### src/rtl/hazard_ctrl_if.sv
// Bundle of pipeline-side signals exchanged with hazard_ctrl.
// HAZARD_PERF_CNT_EN adds perf_clr and the two performance counters.
interface hazard_ctrl_if;
  logic [4:0] rs1_d;
  logic [4:0] rs2_d;
  logic       uses_rs2_d;
  logic [4:0] rs1_e;
  logic [4:0] rs2_e;
  logic [4:0] rd_e;
  logic       regwrite_e;
  logic       load_e;
  logic [4:0] rd_m;
  logic       regwrite_m;
  logic [4:0] rd_w;
  logic       regwrite_w;
  logic       branch_taken_e;
  logic       jal_e;
  logic       jalr_e;
  logic       stall_f;
  logic       stall_d;
  logic       flush_d;
  logic       flush_e;
  logic [1:0] forward_a_e;
  logic [1:0] forward_b_e;
  logic [1:0] forward_a_dec;
  logic [1:0] forward_b_dec;
  logic       busy;
`ifdef HAZARD_PERF_CNT_EN
  logic        perf_clr;
  logic [31:0] stall_cycles;
  logic [31:0] flush_events;
`endif

  modport master (
    output rs1_d, rs2_d, uses_rs2_d, rs1_e, rs2_e, rd_e, regwrite_e, load_e,
    output rd_m, regwrite_m, rd_w, regwrite_w, branch_taken_e, jal_e, jalr_e,
`ifdef HAZARD_PERF_CNT_EN
    output perf_clr,
    input  stall_cycles, flush_events,
`endif
    input  stall_f, stall_d, flush_d, flush_e, busy,
    input  forward_a_e, forward_b_e, forward_a_dec, forward_b_dec
  );

  modport slave (
    input  rs1_d, rs2_d, uses_rs2_d, rs1_e, rs2_e, rd_e, regwrite_e, load_e,
    input  rd_m, regwrite_m, rd_w, regwrite_w, branch_taken_e, jal_e, jalr_e,
`ifdef HAZARD_PERF_CNT_EN
    input  perf_clr,
    output stall_cycles, flush_events,
`endif
    output stall_f, stall_d, flush_d, flush_e, busy,
    output forward_a_e, forward_b_e, forward_a_dec, forward_b_dec
  );
endinterface

### src/rtl/hazard_ctrl.sv
// RV32I 5-stage hazard controller: load-use stalls, redirect flushes, forwarding selects.
// Optional HAZARD_PERF_CNT_EN adds saturating stall/flush performance counters.
module hazard_ctrl #(
  parameter int unsigned LOAD_STALLS      = 1,
  parameter int unsigned REDIRECT_BUBBLES = 2
) (
  input  logic            clk,
  input  logic            rst,
  hazard_ctrl_if.slave    hz
);

  typedef enum logic [1:0] {StRun, StLdStall, StRedir} state_e;

  localparam logic [2:0] LdCnt    = 3'(LOAD_STALLS - 1);
  localparam logic [2:0] RedirCnt = 3'(REDIRECT_BUBBLES - 1);

  state_e     state_q, state_d;
  logic [2:0] cnt_q, cnt_d;
  logic       stall_c, flush_d_c, flush_e_c;
  logic       redirect, lu_hazard;

  assign redirect  = hz.branch_taken_e | hz.jal_e | hz.jalr_e;
  assign lu_hazard = hz.load_e && hz.regwrite_e && (hz.rd_e != 5'd0) &&
                     ((hz.rd_e == hz.rs1_d) || (hz.uses_rs2_d && (hz.rd_e == hz.rs2_d)));

  always_comb begin
    state_d   = state_q;
    cnt_d     = cnt_q;
    stall_c   = 1'b0;
    flush_d_c = 1'b0;
    flush_e_c = 1'b0;
    unique case (state_q)
      StRun, StLdStall: begin
        if (redirect) begin
          // Redirect beats any load-use stall, including one already in progress.
          flush_d_c = 1'b1;
          flush_e_c = 1'b1;
          if (REDIRECT_BUBBLES > 1) begin
            state_d = StRedir;
            cnt_d   = RedirCnt;
          end else begin
            state_d = StRun;
            cnt_d   = 3'd0;
          end
        end else if (state_q == StLdStall) begin
          stall_c   = 1'b1;
          flush_e_c = 1'b1;
          cnt_d     = cnt_q - 3'd1;
          if (cnt_q == 3'd1) state_d = StRun;
        end else if (lu_hazard) begin
          stall_c   = 1'b1;
          flush_e_c = 1'b1;
          if (LOAD_STALLS > 1) begin
            state_d = StLdStall;
            cnt_d   = LdCnt;
          end
        end
      end
      StRedir: begin
        flush_d_c = 1'b1;
        if (redirect) begin
          flush_e_c = 1'b1;
          cnt_d     = RedirCnt;
        end else if (cnt_q == 3'd1) begin
          state_d = StRun;
          cnt_d   = 3'd0;
        end else begin
          cnt_d = cnt_q - 3'd1;
        end
      end
      default: begin
        state_d = StRun;
        cnt_d   = 3'd0;
      end
    endcase
  end

  always_ff @(posedge clk or negedge rst) begin
    if (!rst) begin
      state_q <= StRun;
      cnt_q   <= 3'd0;
    end else begin
      state_q <= state_d;
      cnt_q   <= cnt_d;
    end
  end

  function automatic logic [1:0] fwd_e(input logic [4:0] rs, input logic wm, input logic [4:0] rdm,
                                       input logic ww, input logic [4:0] rdw);
    if (wm && (rdm != 5'd0) && (rdm == rs))      return 2'b10;
    else if (ww && (rdw != 5'd0) && (rdw == rs)) return 2'b01;
    else                                         return 2'b00;
  endfunction

  logic wb_hit_a, wb_hit_b;
  assign wb_hit_a = hz.regwrite_w && (hz.rd_w != 5'd0) && (hz.rd_w == hz.rs1_d);
  assign wb_hit_b = hz.regwrite_w && (hz.rd_w != 5'd0) && (hz.rd_w == hz.rs2_d);

  // Every output is forced low while reset is held, including the combinational paths.
  assign hz.stall_f       = rst & stall_c;
  assign hz.stall_d       = rst & stall_c;
  assign hz.flush_d       = rst & flush_d_c;
  assign hz.flush_e       = rst & flush_e_c;
  assign hz.busy          = rst & (state_q != StRun);
  assign hz.forward_a_e   = {2{rst}} & fwd_e(hz.rs1_e, hz.regwrite_m, hz.rd_m,
                                             hz.regwrite_w, hz.rd_w);
  assign hz.forward_b_e   = {2{rst}} & fwd_e(hz.rs2_e, hz.regwrite_m, hz.rd_m,
                                             hz.regwrite_w, hz.rd_w);
  assign hz.forward_a_dec = {1'b0, rst & wb_hit_a};
  assign hz.forward_b_dec = {1'b0, rst & wb_hit_b};

`ifdef HAZARD_PERF_CNT_EN
  logic [31:0] stall_cycles_q, stall_cycles_d;
  logic [31:0] flush_events_q, flush_events_d;

  always_comb begin
    stall_cycles_d = stall_cycles_q;
    flush_events_d = flush_events_q;
    if (hz.perf_clr) begin
      stall_cycles_d = 32'd0;
      flush_events_d = 32'd0;
    end else begin
      if (stall_c && (stall_cycles_q != 32'hFFFF_FFFF)) stall_cycles_d = stall_cycles_q + 32'd1;
      if (redirect && (flush_events_q != 32'hFFFF_FFFF)) flush_events_d = flush_events_q + 32'd1;
    end
  end

  always_ff @(posedge clk or negedge rst) begin
    if (!rst) begin
      stall_cycles_q <= 32'd0;
      flush_events_q <= 32'd0;
    end else begin
      stall_cycles_q <= stall_cycles_d;
      flush_events_q <= flush_events_d;
    end
  end

  assign hz.stall_cycles = stall_cycles_q;
  assign hz.flush_events = flush_events_q;
`endif

endmodule

### src/flat_wrapper.sv
// flat-port wrapper written by rule: the top's interface ports become plain ports
module hazard_ctrl_flat 
#(
  parameter int unsigned LOAD_STALLS      = 1,
  parameter int unsigned REDIRECT_BUBBLES = 2
)
  (clk, rst, hz_rs1_d, hz_rs2_d, hz_uses_rs2_d, hz_rs1_e, hz_rs2_e, hz_rd_e, hz_regwrite_e, hz_load_e, hz_rd_m, hz_regwrite_m, hz_rd_w, hz_regwrite_w, hz_branch_taken_e, hz_jal_e, hz_jalr_e, hz_stall_f, hz_stall_d, hz_flush_d, hz_flush_e, hz_busy, hz_forward_a_e, hz_forward_b_e, hz_forward_a_dec, hz_forward_b_dec);
  hazard_ctrl_if hz_i ();
  input  logic clk;
  input  logic rst;
  input wire logic [$bits(hz_i.rs1_d)-1:0] hz_rs1_d;
  input wire logic [$bits(hz_i.rs2_d)-1:0] hz_rs2_d;
  input wire logic [$bits(hz_i.uses_rs2_d)-1:0] hz_uses_rs2_d;
  input wire logic [$bits(hz_i.rs1_e)-1:0] hz_rs1_e;
  input wire logic [$bits(hz_i.rs2_e)-1:0] hz_rs2_e;
  input wire logic [$bits(hz_i.rd_e)-1:0] hz_rd_e;
  input wire logic [$bits(hz_i.regwrite_e)-1:0] hz_regwrite_e;
  input wire logic [$bits(hz_i.load_e)-1:0] hz_load_e;
  input wire logic [$bits(hz_i.rd_m)-1:0] hz_rd_m;
  input wire logic [$bits(hz_i.regwrite_m)-1:0] hz_regwrite_m;
  input wire logic [$bits(hz_i.rd_w)-1:0] hz_rd_w;
  input wire logic [$bits(hz_i.regwrite_w)-1:0] hz_regwrite_w;
  input wire logic [$bits(hz_i.branch_taken_e)-1:0] hz_branch_taken_e;
  input wire logic [$bits(hz_i.jal_e)-1:0] hz_jal_e;
  input wire logic [$bits(hz_i.jalr_e)-1:0] hz_jalr_e;
  output wire logic [$bits(hz_i.stall_f)-1:0] hz_stall_f;
  output wire logic [$bits(hz_i.stall_d)-1:0] hz_stall_d;
  output wire logic [$bits(hz_i.flush_d)-1:0] hz_flush_d;
  output wire logic [$bits(hz_i.flush_e)-1:0] hz_flush_e;
  output wire logic [$bits(hz_i.busy)-1:0] hz_busy;
  output wire logic [$bits(hz_i.forward_a_e)-1:0] hz_forward_a_e;
  output wire logic [$bits(hz_i.forward_b_e)-1:0] hz_forward_b_e;
  output wire logic [$bits(hz_i.forward_a_dec)-1:0] hz_forward_a_dec;
  output wire logic [$bits(hz_i.forward_b_dec)-1:0] hz_forward_b_dec;
  assign hz_i.rs1_d = hz_rs1_d;
  assign hz_i.rs2_d = hz_rs2_d;
  assign hz_i.uses_rs2_d = hz_uses_rs2_d;
  assign hz_i.rs1_e = hz_rs1_e;
  assign hz_i.rs2_e = hz_rs2_e;
  assign hz_i.rd_e = hz_rd_e;
  assign hz_i.regwrite_e = hz_regwrite_e;
  assign hz_i.load_e = hz_load_e;
  assign hz_i.rd_m = hz_rd_m;
  assign hz_i.regwrite_m = hz_regwrite_m;
  assign hz_i.rd_w = hz_rd_w;
  assign hz_i.regwrite_w = hz_regwrite_w;
  assign hz_i.branch_taken_e = hz_branch_taken_e;
  assign hz_i.jal_e = hz_jal_e;
  assign hz_i.jalr_e = hz_jalr_e;
  assign hz_stall_f = hz_i.stall_f;
  assign hz_stall_d = hz_i.stall_d;
  assign hz_flush_d = hz_i.flush_d;
  assign hz_flush_e = hz_i.flush_e;
  assign hz_busy = hz_i.busy;
  assign hz_forward_a_e = hz_i.forward_a_e;
  assign hz_forward_b_e = hz_i.forward_b_e;
  assign hz_forward_a_dec = hz_i.forward_a_dec;
  assign hz_forward_b_dec = hz_i.forward_b_dec;
  hazard_ctrl #(.LOAD_STALLS(LOAD_STALLS), .REDIRECT_BUBBLES(REDIRECT_BUBBLES)) u_core (.clk(clk), .rst(rst), .hz(hz_i));
endmodule
### config.mk
export PLATFORM = ihp-sg13g2
export DESIGN_NAME = hazard_ctrl_flat
export DESIGN_NICKNAME = d
export VERILOG_FILES = /design/src/rtl/hazard_ctrl_if.sv /design/src/rtl/hazard_ctrl.sv /design/src/flat_wrapper.sv
export SDC_FILE = /design/constraint.sdc
export NUM_CORES = 1
export LEC_CHECK = 0
export BUFFER_PORTS_ARGS = -buffer_cell sg13g2_buf_2
export CAP_MARGIN = 20
export CELL_PAD_IN_SITES_DETAIL_PLACEMENT = 2
export CELL_PAD_IN_SITES_GLOBAL_PLACEMENT = 2
export CORE_ASPECT_RATIO = 1.25
export CORE_MARGIN = 20
export CORE_UTILIZATION = 24
export CTS_BUF_LIST = sg13g2_buf_4 sg13g2_buf_8 sg13g2_buf_16
export CTS_CLUSTER_DIAMETER = 50
export CTS_CLUSTER_SIZE = 7
export DETAILED_ROUTE_END_ITERATION = 10
export PLACE_DENSITY_LB_ADDON = 0.1
export SETUP_SLACK_MARGIN = 0.05
export SLEW_MARGIN = 20
export SYNTH_ARGS = -nofsm -noshare
export SYNTH_HDL_FRONTEND = slang
export SYNTH_SLANG_ARGS = --single-unit
export TNS_END_PERCENT = 20
### constraint.sdc
create_clock -name clk -period 0.8 [get_ports clk]
set_input_delay 0.12 -clock clk [delete_from_list [all_inputs] [get_ports clk]]
set_output_delay 0.12 -clock clk [all_outputs]
set_load 0.03 [all_outputs]
== After elaboration in Yosys (flattened, before gate mapping) ==
Cells that the tools add are included.

* Memories: 0
* RAM bits: 0
* Bits of input ports: 45
* Latch bits: 0
* Output and inout port bits: 13
* Bits in registers: 5
* ROM bits: 0

* Add/sub/neg operators: 1
* Shift-type cells: 0
* Equality and inequality tests: 13
* $lt $le $gt $ge: 0
* Bitwise operators: 10
* Reduce and logical (&&, ||, !) cells: 20
* Multipliers: 0
* Divide/modulo/power cells: 0
* Mux-type cells: 22

{| class="wikitable"
|+ Operators by type and width
! cell !! number
|-
| == test 5 bit || 8
|-
| nonzero test 5 bit || 3
|-
| logical AND 1 bit || 12
|-
| two-way mux 2 bit || 6
|-
| two-way mux 3 bit || 4
|-
| two-way mux 1 bit || 8
|-
| AND 1 bit || 6
|-
| one-hot mux 3 bit (2 select lines) || 1
|-
| AND 2 bit || 2
|-
| one-hot mux 1 bit (2 select lines) || 2
|-
| one-hot mux 2 bit (2 select lines) || 1
|-
| == test 3 x 1 -> 1 bit (second input constant) || 1
|-
| inequality test 3 x 1 -> 1 bit (second input constant) || 1
|-
| subtractor 3 x 1 -> 3 bit (second input constant) || 1
|-
| == test 2 x 1 -> 1 bit (second input constant) || 1
|-
| == test 2 bit (second input constant) || 1
|-
| zero test 2 bit || 1
|-
| inequality test 2 bit (second input constant) || 1
|-
| OR 1 bit || 2
|-
| AND reduction 2 bit || 1
|-
| nonzero test 2 bit || 1
|-
| OR reduction 2 bit || 1
|-
| logical OR 1 bit || 1
|}

== Depth between registers and ports, before layout ==
Gate-level depths: netlist of the first run.

* Word-level depth: 9
* Gate-level depth with buffers: 5

== Worst setup path after synthesis of the first run ==
Ideal clock, no wire load.

* Path kind: input port to output port
* From: input port hz_branch_taken_e
* To: output port hz_stall_f
* Slack: -0.305 ns
* Arrival: 0.985 ns
* Stages on the path: 5
* Path buffers: 1
* Data required time: 0.680 ns
* Cell sequence: nor3_2 -> and2_1 -> nand2_1 -> o21ai_1 -> buf_1

* Word-level cells in the longest chain between the ends: 5

{| class="wikitable"
|+ RTL lines
! what !! RTL line !! RTL
|-
| start: declaration || flat_wrapper.sv:23 || <nowiki>input wire logic [$bits(hz_i.branch_taken_e)-1:0] hz_branch_taken_e;</nowiki>
|-
| OR 1 bit (2 in a row) || hazard_ctrl.sv:22 || <nowiki>assign redirect = hz.branch_taken_e | hz.jal_e | hz.jalr_e;</nowiki>
|-
| two-way mux 1 bit || hazard_ctrl.sv:34 || <nowiki>if (redirect) begin</nowiki>
|-
| two-way mux 1 bit || hazard_ctrl.sv:32 || <nowiki>unique case (state_q)</nowiki>
|-
| AND 1 bit || -- ||
|-
| end: declaration || flat_wrapper.sv:26 || <nowiki>output wire logic [$bits(hz_i.stall_f)-1:0] hz_stall_f;</nowiki>
|}

Every way passes these cells.

== Worst setup path in the final report of the first run ==
* From: input port hz_rd_m[2]
* To: output port hz_forward_a_e[0]

* Word-level cells in the longest chain between the ends: 5
* Elaborated cells between the ends (all ways): 6
* Those cells by class: eq/ne (1); mux (1); bitwise (1); reduce/logical (3)

{| class="wikitable"
|+ RTL lines
! what !! RTL line !! RTL
|-
| start: declaration || flat_wrapper.sv:19 || <nowiki>input wire logic [$bits(hz_i.rd_m)-1:0] hz_rd_m;</nowiki>
|-
| nonzero test 5 bit || hazard_ctrl.sv:90 || <nowiki>if (wm && (rdm != 5'd0) && (rdm == rs)) return 2'b10;</nowiki>
|-
| logical AND 1 bit || hazard_ctrl.sv:90 ||
|-
| logical AND 1 bit * || hazard_ctrl.sv:90 ||
|-
| two-way mux 2 bit * || hazard_ctrl.sv:90 ||
|-
| AND 2 bit * || hazard_ctrl.sv:105 || <nowiki>assign hz.forward_a_e = {2{rst}} & fwd_e(hz.rs1_e, hz.regwrite_m, hz.rd_m,</nowiki>
|-
| end: declaration || flat_wrapper.sv:31 || <nowiki>output wire logic [$bits(hz_i.forward_a_e)-1:0] hz_forward_a_e;</nowiki>
|}

Mark *: on every way between the ends. The rest lies on a longest branch, timed or not.

==> out/summary.txt, run 1 <==
Root buffer cell: buf_4
Reg area: 249 um2
Pin slew with the least headroom to its limit: 184 ps
Global route overflow: 0
Family with the most delay on the worst path: simple AND/OR/NAND/NOR gates
Via count of the first global-routing pass: 1252
Nature of the critical path startpoint: input pin
Synth top area share: 0.228
Slowest cell on crit path: or4_1
Total negative slack: -1610 ps
Area grow syn2layout: 87.5%
Syn Inst Count: 116
Initial antenna violation count: 0
# DRC: 0
Core area: 5790 um2
Detailed Route WL: 6310 um
Multi-input gate area: 1270 um2
Peak VDD IR: 2660 uV
Static Leak: 204 nW
Arrival time at the worst endpoint: 890 ps
CP required: 680 ps
Die area: 14000 um2
Relative max-transition margin: 0.926
Starting Density: 0.253
Worst Path Max Fanout: 2
Status: complete, but fails checks
Clk sinks: 5
I/O pin cnt: 58
RSZ-0062 raised after global routing: true
Setup violations, final: 11
Final worst-path setup slack: -206 ps
MaxCap Viol Count: 0
Layout cell share with drive strength beyond 1: 0.415
Gr usage total: 0.0594
First-pass GRT wire length: 9160 um
Post-DRT Antenna Nets: 0
Clock skew: 0.0731 ps
Unique cell type count in the Yosys netlist: 20
Clock tree buffer depth: 2
Post-layout util: 0.474
Period minus WS final: 1010 ps
Largest net degree at the start of global routing: 8
Die H: 127 um
Worst Setup End Kind: primary output
First DRT Iteration DRCs: 54
Antenna fix cells: 0
Final Max Slew Viols: 0
Syn avg cell area: 12.6 um2
Fin. Hold Viols: 0
TritonCTS Buffers: 3
Fmax: 0.994 GHz
Vias per cell: 5.32
Clock transition at path regs: 30 ps
Synth top area cells: xor2_1 (23%), xnor2_1 (17%), dfrbpq_1 (17%)
Vias: 1128
Leading area contributor after synthesis: xor2_1
WL per Instance: 29.8 um
CTS tree: built
CP peak stage delay: 200 ps
Hold WS: 246 ps
Clock latency on the worst-skew pair: 160 ps
Sequential share of the synthesized area: 0.168
Commonest non-fill, non-tap cell in the layout: buf_2
RD Place Congestion: 0.539
Drt pass-1 iters: 4
Rows: 22
Worst Path Buf+Inv: 2
Number of filler cells placed in the layout: 410
PD cells: 365 nW/um2
H-tree depth: 1
#FFs+latches synth: 5
Die width: 110 um
Period utilization: 1.26
Warnings from Yosys: 1
WS Path Type: input pin to primary output
Hold crit path type: input pin to async pin
Worst-path cell chain: buf_16, or4_1, o21ai_1, nor4_2, nor3_2, buf_8
Synth Cell Area: 1460 um2
Final nets: 258
Most frequent cells in the layout: buf_2 (44), buf_1 (28), xor2_1 (23)
Max-fanout violation count: 0
PortBufs: 55
HPWL after DPL: 4920 um
# Taps: 0
Failing checks: setup timing
repair_timing:
action | 4_1_cts | 5_1_grt
hold buffers | 0 | 0
pin swaps | 16 | 13
setup buffers | 0 | 2
endpoints found under the setup margin | 13 | 15
resized for setup | 26 | 23
worst paths after layout:
kind	slack, ps	depth (start not counted)	startpoint	endpoint
worst max register to register	90	4	u_core.cnt_q[0]	u_core.state_q[1]
worst min register to register	310	1	u_core.state_q[0]	u_core.cnt_q[0]
worst max-delay path	-210	6	hz_rd_m[2]	hz_forward_a_e[0]
max in group asynchronous	380	3	rst	u_core.cnt_q[2]
worst min-delay path	250	2	rst	u_core.state_q[0]
min in group clk	310	1	u_core.state_q[0]	u_core.cnt_q[0]
routing by layer:
metal   routed length (um)  up-vias  GRT usage
Metal3                2280        2     0.0755
Metal4                   7        0          0
Metal5                   0        -          0
Metal1                   -      591          -
Metal2                4020      535      0.177
cell usage after synthesis:
| library cell | number |
|---|---|
| nor4_1 | 7 |
| nand2b_1 | 1 |
| a21oi_1 | 5 |
| inv_1 | 4 |
| nand3_1 | 11 |
| nor3_1 | 9 |
| a22oi_1 | 2 |
| and3_1 | 1 |
| o21ai_1 | 6 |
| buf_1 | 3 |
| or4_1 | 1 |
| and2_1 | 6 |
| xnor2_1 | 17 |
| nor2_1 | 3 |
| dfrbpq_1 | 5 |
| xor2_1 | 23 |
| nor3_2 | 1 |
| a21o_1 | 1 |
| nand2_1 | 9 |
| tielo | 1 |
cells by family after synthesis:
family                 share of synthesized area
buffers and inverters                     0.0298
other                                    0.00496
AO/OA/AOI/OAI                             0.0918
flip-flops                                 0.168
XOR/XNOR                                   0.397
AND/OR/NAND/NOR                            0.309
worst reg2reg max path: cells and delay by family, from the launching register on:
kind / cells / stage delay (ps)
AO/OA/AOI/OAI: 1 / 90
flip-flops: 1 / 210
buffers and inverters: 1 / 80
AND/OR/NAND/NOR: 2 / 220
sequential cells by signal, summed over array words and instances (netlist names):
signal	flops
u_core.state_q	2
u_core.cnt_q	3
final cells by class:
type,instances,share of cell area
clock inverters,1,0.00199
inverters,4,0.0106
clock buffers,3,0.0159
tie cells,2,0.00529
multi-input cells,103,0.464
flip-flops and latches,5,0.0907
repair buffers,94,0.412
stage by stage:
step | instances | power, mW | area (um2) | setup slack [ps]
after detailed placement | 206 | 0.689 | 2250 | -245
after floorplan | 117 | 0.488 | 1470 | -293
final | 212 | 1.00 | 2740 | -206
after CTS | 210 | 0.953 | 2540 | -202
after global routing | 212 | 1.05 | 2740 | -277
after global placement | 206 | 0.675 | 2250 | -197
where the power goes:
part           internal, mW  switching (mW)
combinational         0.247           0.199
clock                 0.140          0.0757
sequential            0.334         0.00311
total                 0.721           0.278
Note: power is estimated with default switching activity, not from simulation.
==> inputs of run 2 (changes only) <==
--- a/config.mk
+++ b/config.mk
@@ -16,7 +16,7 @@
 export CTS_CLUSTER_DIAMETER = 50
 export CTS_CLUSTER_SIZE = 7
 export DETAILED_ROUTE_END_ITERATION = 10
-export PLACE_DENSITY_LB_ADDON = 0.1
+export PLACE_DENSITY = 0.89
 export SETUP_SLACK_MARGIN = 0.05
 export SLEW_MARGIN = 20
 export SYNTH_ARGS = -nofsm -noshare
==> run 2 against run 1 <==
Compared with the run above:
- utilization rose by 6.0 points
- critical path depth rose by 1
- clock-buffer cell count did not move
- critical endpoint is now hz_forward_a_dec[0]
- combinational power rose by 26%
- non-clock buffer count rose by 9
- clock power barely moved
- die area did not move
- total power rose by 12%
- final area rose by 13%
- cell count rose by 4.2%
- the flow still finishes with violations (setup timing)
- largest cell class is now non-clock buffers
==> out/summary.txt, run 2 (synthesis results as in run 1) <==
Status: complete, but fails checks
Failing checks: setup timing
RD Place Congestion: 0.612 (+14%)
Worst Path Max Fanout: 3 (+1)
Relative max-transition margin: 0.912 (-0.0150)
Final instance area: 3090 um2 (+13%)
Rows: 22 (unchanged)
Worst Setup End Kind: primary output
# Taps: 0 (unchanged)
PD cells: 362 nW/um2 (-0.74%)
CTS tree: built
Hold crit path type: input pin to register
Metal4 Use GR: 0.00494 (+0.00494)
Global route overflow: 0 (unchanged)
Root buffer cell: buf_4
Area grow syn2layout: 111%
WL per Instance: 40.8 um (+37%)
HPWL after DPL: 5780 um (+18%)
Antenna fix cells: 0 (unchanged)
Core area: 5790 um2 (unchanged)
Period minus WS final: 1140 ps (+134 ps)
Die width: 110 um (unchanged)
H-tree depth: 1 (unchanged)
Final std cells w/o fill: 221 (+4.2%)
# DRC: 0 (unchanged)
Place WS: -307 ps (-61.6 ps)
DP Cell Count: 212 (+2.9%)
Clock tree buffer depth: 2 (unchanged)
GR Metal3 Demand/Resource: 0.116 (+0.0401)
Layout cell share with drive strength beyond 1: 0.416 (+0.00120)
Pin slew with the least headroom to its limit: 222 ps (+37.5 ps)
Starting Density: 0.253 (unchanged)
Via count of the first global-routing pass: 1381 (+10%)
Static Leak: 197 nW (-3.5%)
Fin. Hold Viols: 0 (unchanged)
Vias per cell: 5.94 (+12%)
Nature of the critical path startpoint: input pin
Top flop regs: u_core.cnt_q x3, u_core.state_q x2
Post-DRT Antenna Nets: 0 (unchanged)
Most frequent cells in the layout: buf_2 (37), buf_1 (36), xor2_1 (23)
Period utilization: 1.43 (+0.168)
Max FFs per register: 3 (unchanged)
MaxCap Viol Count: 0 (unchanged)
Clock transition at path regs: 30 ps (about the same)
CP required: 680 ps (about the same)
Largest net degree at the start of global routing: 9 (+1)
First DRT Iteration DRCs: 105 (+94%)
Commonest non-fill, non-tap cell in the layout: buf_2
Post-CTS Hold Buffers: 0 (unchanged)
Drt pass-1 iters: 4 (unchanged)
Grt peak-use layer: Metal2
TritonCTS Buffers: 3 (unchanged)
PortBufs: 55 (unchanged)
Final nets: 267 (+3.5%)
Largest Register: u_core.cnt_q
Final Max Slew Viols: 0 (unchanged)
Fmax: 0.877 GHz (-12%)
Pwr Total: 1.12 mW (+12%)
Clock skew: 1.95 ps (+1.88 ps)
Hold WS: 268 ps (+21.4 ps)
Metal2 Usage GRT: 0.223 (+0.0455)
Detailed Route WL: 9030 um (+43%)
Arrival time at the worst endpoint: 1020 ps (+130 ps)
Gr usage total: 0.0817 (+0.0223)
RSZ-0062 raised after global routing: true
Clk sinks: 5 (unchanged)
Clock latency on the worst-skew pair: 160 ps (about the same)
First-pass GRT wire length: 11800 um (+29%)
Die area: 14000 um2 (unchanged)
Final worst-path setup slack: -340 ps (-134 ps)
Placed inst area: 2310 um2 (+2.8%)
Vias: 1313 (+16%)
Die H: 127 um (unchanged)
WS Path Type: input pin to primary output
I/O pin cnt: 58 (unchanged)
Max-fanout violation count: 0 (unchanged)
Setup violations, final: 11 (unchanged)
Peak VDD IR: 2150 uV (-19%)
Initial antenna violation count: 0 (unchanged)
run 2: cell count changes in the layout (fill, tap and decap cells not counted), sizes merged:
cell  change
buf       +9
run 2: final timing paths:
check	end	slack (ps)	depth (start not counted)	start
worst max register to register	u_core.state_q[0]	40	5	u_core.state_q[1]
worst max-delay path	hz_forward_a_dec[0]	-340	7	hz_rd_w[2]
max in group asynchronous	u_core.cnt_q[0]	230	3	rst
worst min-delay path	u_core.cnt_q[2]	270	5	hz_branch_taken_e
worst min register to register	u_core.cnt_q[0]	330	1	u_core.state_q[0]
min in group asynchronous	u_core.state_q[0]	420	2	rst
run 2: where the power goes:
part	switching (mW)	internal, mW
Sequential	0.00354	0.334
Clock	0.0787	0.140
Combinational	0.250	0.311
Total	0.332	0.785
run 2: metrics by stage:
stage	util	TNS [ps]
2_1_floorplan	-	-988
3_3_place_gp	0.399	-1590
3_5_place_dp	0.399	-2290
4_1_cts	0.492	-1640
5_1_grt	0.533	-2790
6_report	0.533	-2180
run 2: what timing repair did:
item,CTS,global route
gates resized for setup,42,25
pin swaps,20,16
setup endpoints to repair,15,14
setup buffers,4,1
run 2: critical path, cell delays in order:
cell	delay, ps
buf_16	50
buf_16	60
buf_1	130
xnor2_1	150
nand3_1	160
nor4_2	180
buf_2	160
run 2: cell type report:
class,instances,area [um2]
inverter,4,25.4
fill,370,2700
sequential,5,249
clock buffer,3,43.5
tie,2,14.5
clock inverter,1,5.44
multi-input combinational,103,1300
timing repair buffer,103,1450
run 2: routing by layer:
metal   wire [um]  up-vias
Metal2       4870      653
Metal4        437        0
Metal5          0        -
Metal1          -      611
Metal3       3720       49
==> inputs of run 3 (changes only) <==
--- a/config.mk
+++ b/config.mk
@@ -11,12 +11,12 @@
 export CELL_PAD_IN_SITES_GLOBAL_PLACEMENT = 2
 export CORE_ASPECT_RATIO = 1.25
 export CORE_MARGIN = 20
-export CORE_UTILIZATION = 24
-export CTS_BUF_LIST = sg13g2_buf_4 sg13g2_buf_8 sg13g2_buf_16
+export CORE_UTILIZATION = 25
+export CTS_BUF_LIST = sg13g2_buf_8
 export CTS_CLUSTER_DIAMETER = 50
 export CTS_CLUSTER_SIZE = 7
 export DETAILED_ROUTE_END_ITERATION = 10
-export PLACE_DENSITY = 0.89
+export PLACE_DENSITY = 0.92
 export SETUP_SLACK_MARGIN = 0.05
 export SLEW_MARGIN = 20
 export SYNTH_ARGS = -nofsm -noshare
==> run 3 against run 2 <==
Compared with the run above:
- the flow still finishes with violations (setup timing)
- critical endpoint is now hz_forward_a_e[0]
- critical path type unchanged
- utilization grew 2.3 points
- global-route usage grew 0.072 points
- via count increased by 3.0%
- clock skew shrank 0.77 ps
- flip-flop and latch count did not move
- sequential power about the same
- critical path depth stayed put
- non-clock buffer count decreased by 2
- routed wire length is 7.5% higher
- first-iteration DRC count increased by 6.7%
==> out/summary.txt, run 3 (synthesis results as in run 1) <==
Failing checks: setup timing
# Taps: 0 (unchanged)
Worst flop-to-flop path endpoint: u_core.cnt_q[2]
Global route overflow: 0 (unchanged)
Clk sinks: 5 (unchanged)
Initial antenna violation count: 0 (unchanged)
Fin. Hold Viols: 0 (unchanged)
Pin slew with the least headroom to its limit: 224 ps (+1.70 ps)
Internal: 0.902 mW (+15%)
Die width: 108 um (-1.3%)
Placed inst area: 2270 um2 (-1.6%)
Max-fanout violation count: 0 (unchanged)
Hold crit path type: register to register
Top flop regs: u_core.cnt_q x3, u_core.state_q x2
Layout cell share with drive strength beyond 1: 0.434 (+0.0175)
Relative max-transition margin: 0.911 (about the same)
Arrival time at the worst endpoint: 990 ps (-30 ps)
Final instance area: 3010 um2 (-2.5%)
Die area: 13600 um2 (-2.7%)
Metal4 Use GR: 0.00395 (-0.000996)
Hold WS: 324 ps (+55.7 ps)
Startpoint of the worst hold path: u_core.state_q[0]
Vias: 1352 (+3.0%)
Status: complete, but fails checks
Core area: 5410 um2 (-6.5%)
MaxCap Viol Count: 0 (unchanged)
RR Startpoint: u_core.cnt_q[0]
CP peak stage delay: 230 ps (+50 ps)
GR Metal3 Demand/Resource: 0.114 (-0.00119)
PD cells: 421 nW/um2 (+16%)
R2r setup slk: 40 ps (about the same)
Post-DRT Antenna Nets: 0 (unchanged)
Psw: 0.363 mW (+9.4%)
Period utilization: 1.39 (-0.0394)
Logic pwr share: 0.434 (-0.068)
Area grow syn2layout: 106%
Die H: 126 um (-1.4%)
Root buffer cell: buf_8
Clock skew: 1.18 ps (-0.770 ps)
Sw Ratio: 0.287 (-0.0103)
Peak VDD IR: 3280 uV (+53%)
H-tree depth: 1 (unchanged)
Slowest cell on crit path: or4_1
Final nets: 265 (-0.75%)
PortBufs: 55 (unchanged)
Clock latency on the worst-skew pair: 120 ps (-40 ps)
Detailed Route WL: 9710 um (+7.5%)
Final worst-path setup slack: -309 ps (+31.6 ps)
First-pass GRT wire length: 11700 um (-0.79%)
Period minus WS final: 1110 ps (-31.6 ps)
Setup violations, final: 10 (-1)
Clock tree buffer depth: 2 (unchanged)
WS Path Type: input pin to primary output
Crit path from: hz_rd_m[2]
Worst Path Max Fanout: 2 (-1)
First DRT Iteration DRCs: 112 (+6.7%)
WL per Instance: 44.3 um (+8.5%)
Clock transition at path regs: 20 ps (about the same)
TritonCTS Buffers: 3 (unchanged)
Final Max Slew Viols: 0 (unchanged)
Reg area: 249 um2 (unchanged)
Worst Reg2Reg Path Length in Cells: 4 (-1)
Rows: 21 (-4.5%)
Worst-path cell chain: buf_16, or4_1, o21ai_1, buf_2, nor4_2, nor3_2, buf_8
RSZ-0062 raised after global routing: true
Hold Crit Depth: 1 (-4)
Starting Density: 0.270 (+0.0176)
Clock share of power: 0.298 (+0.102)
Worst Setup End Kind: primary output
Most frequent cells in the layout: buf_2 (43), buf_1 (31), xor2_1 (23)
Commonest non-fill, non-tap cell in the layout: buf_2
Antenna fix cells: 0 (unchanged)
Largest Register: u_core.cnt_q
Part of the power in registers: 0.268 (-0.034)
Max FFs per register: 3 (unchanged)
HPWL after DPL: 5970 um (+3.3%)
Grt peak-use layer: Metal2
CTS tree: built
Vias per cell: 6.17 (+3.9%)
Drt pass-1 iters: 4 (unchanged)
Fmax: 0.902 GHz (+2.8%)
Static Leak: 177 nW (-10%)
Number of filler cells placed in the layout: 345 (-6.8%)
Nature of the critical path startpoint: input pin
Worst Hold Path EP: u_core.cnt_q[0]
Multi-input gate area: 1290 um2 (-0.56%)
CP required: 680 ps (about the same)
Post-layout util: 0.556 (+0.0231)
Gr usage total: 0.0824 (+0.000722)
Metal2 Usage GRT: 0.228 (+0.00575)
Final std cells w/o fill: 219 (-0.90%)
I/O pin cnt: 58 (unchanged)
Via count of the first global-routing pass: 1398 (+1.2%)
RD Place Congestion: 0.615 (+0.56%)
Largest net degree at the start of global routing: 7 (-2)
DP Cell Count: 211 (-0.47%)
# DRC: 0 (unchanged)
==> run 3: power by group through the flow <==
| stage | Sequential (mW) | Combinational [mW] | Clock (mW) |
|---|---|---|---|
| after floorplan | 0.339 | 0.149 | 0 |
| after global placement | 0.338 | 0.338 | 0 |
| after detailed placement | 0.338 | 0.365 | 0 |
| after CTS | 0.338 | 0.457 | 0.376 |
| after global routing | 0.339 | 0.570 | 0.399 |
| final | 0.339 | 0.550 | 0.378 |
==> run 3: worst max path at each step <==
stage                                to  slack [ps]
global placement    hz_forward_b_dec[0]        -190
floorplan                    hz_stall_f        -290
finish                hz_forward_a_e[0]        -310
CTS                          hz_stall_f        -190
detailed placement           hz_stall_f        -280
global route          hz_forward_a_e[0]        -360
==> run 3: per-stage QoR <==
step	setup WS [ps]	total power, mW	TNS (ps)
floorplan	-293	0.488	-988
global placement	-191	0.675	-1500
detailed placement	-276	0.703	-2200
CTS	-188	1.17	-1660
global route	-364	1.31	-2920
finish	-309	1.27	-2480
==> run 3: worst max-delay path, delay by kind of cell <==
kind	cells	cell delay, ps
AOI/OAI and AO/OA	1	140
buffers and inverters	3	310
and+or+nand+nor	3	430
==> run 3: area by class of cell <==
| cell class | count | share of cell area |
|---|---|---|
| Clock buffer | 3 | 0.0235 |
| Clock inverter | 1 | 0.00181 |
| Inverter | 4 | 0.0102 |
| Multi-Input combinational cell | 103 | 0.430 |
| Sequential cell | 5 | 0.0826 |
| Tie cell | 2 | 0.00482 |
| Timing Repair Buffer | 101 | 0.447 |
==> run 3: metal layers <==
metal	wire length, um	vias up
Metal1	-	607
Metal2	5470	704
Metal3	3900	41
Metal4	337	0
Metal5	0	-
==> run 3: what timing repair did <==
item | CTS | global route
pin swaps | 24 | 20
endpoints found under the setup margin | 14 | 15
resized for setup | 46 | 24
setup buffers | 2 | 2
hold buffers | 0 | 0
cloned | 0 | 0
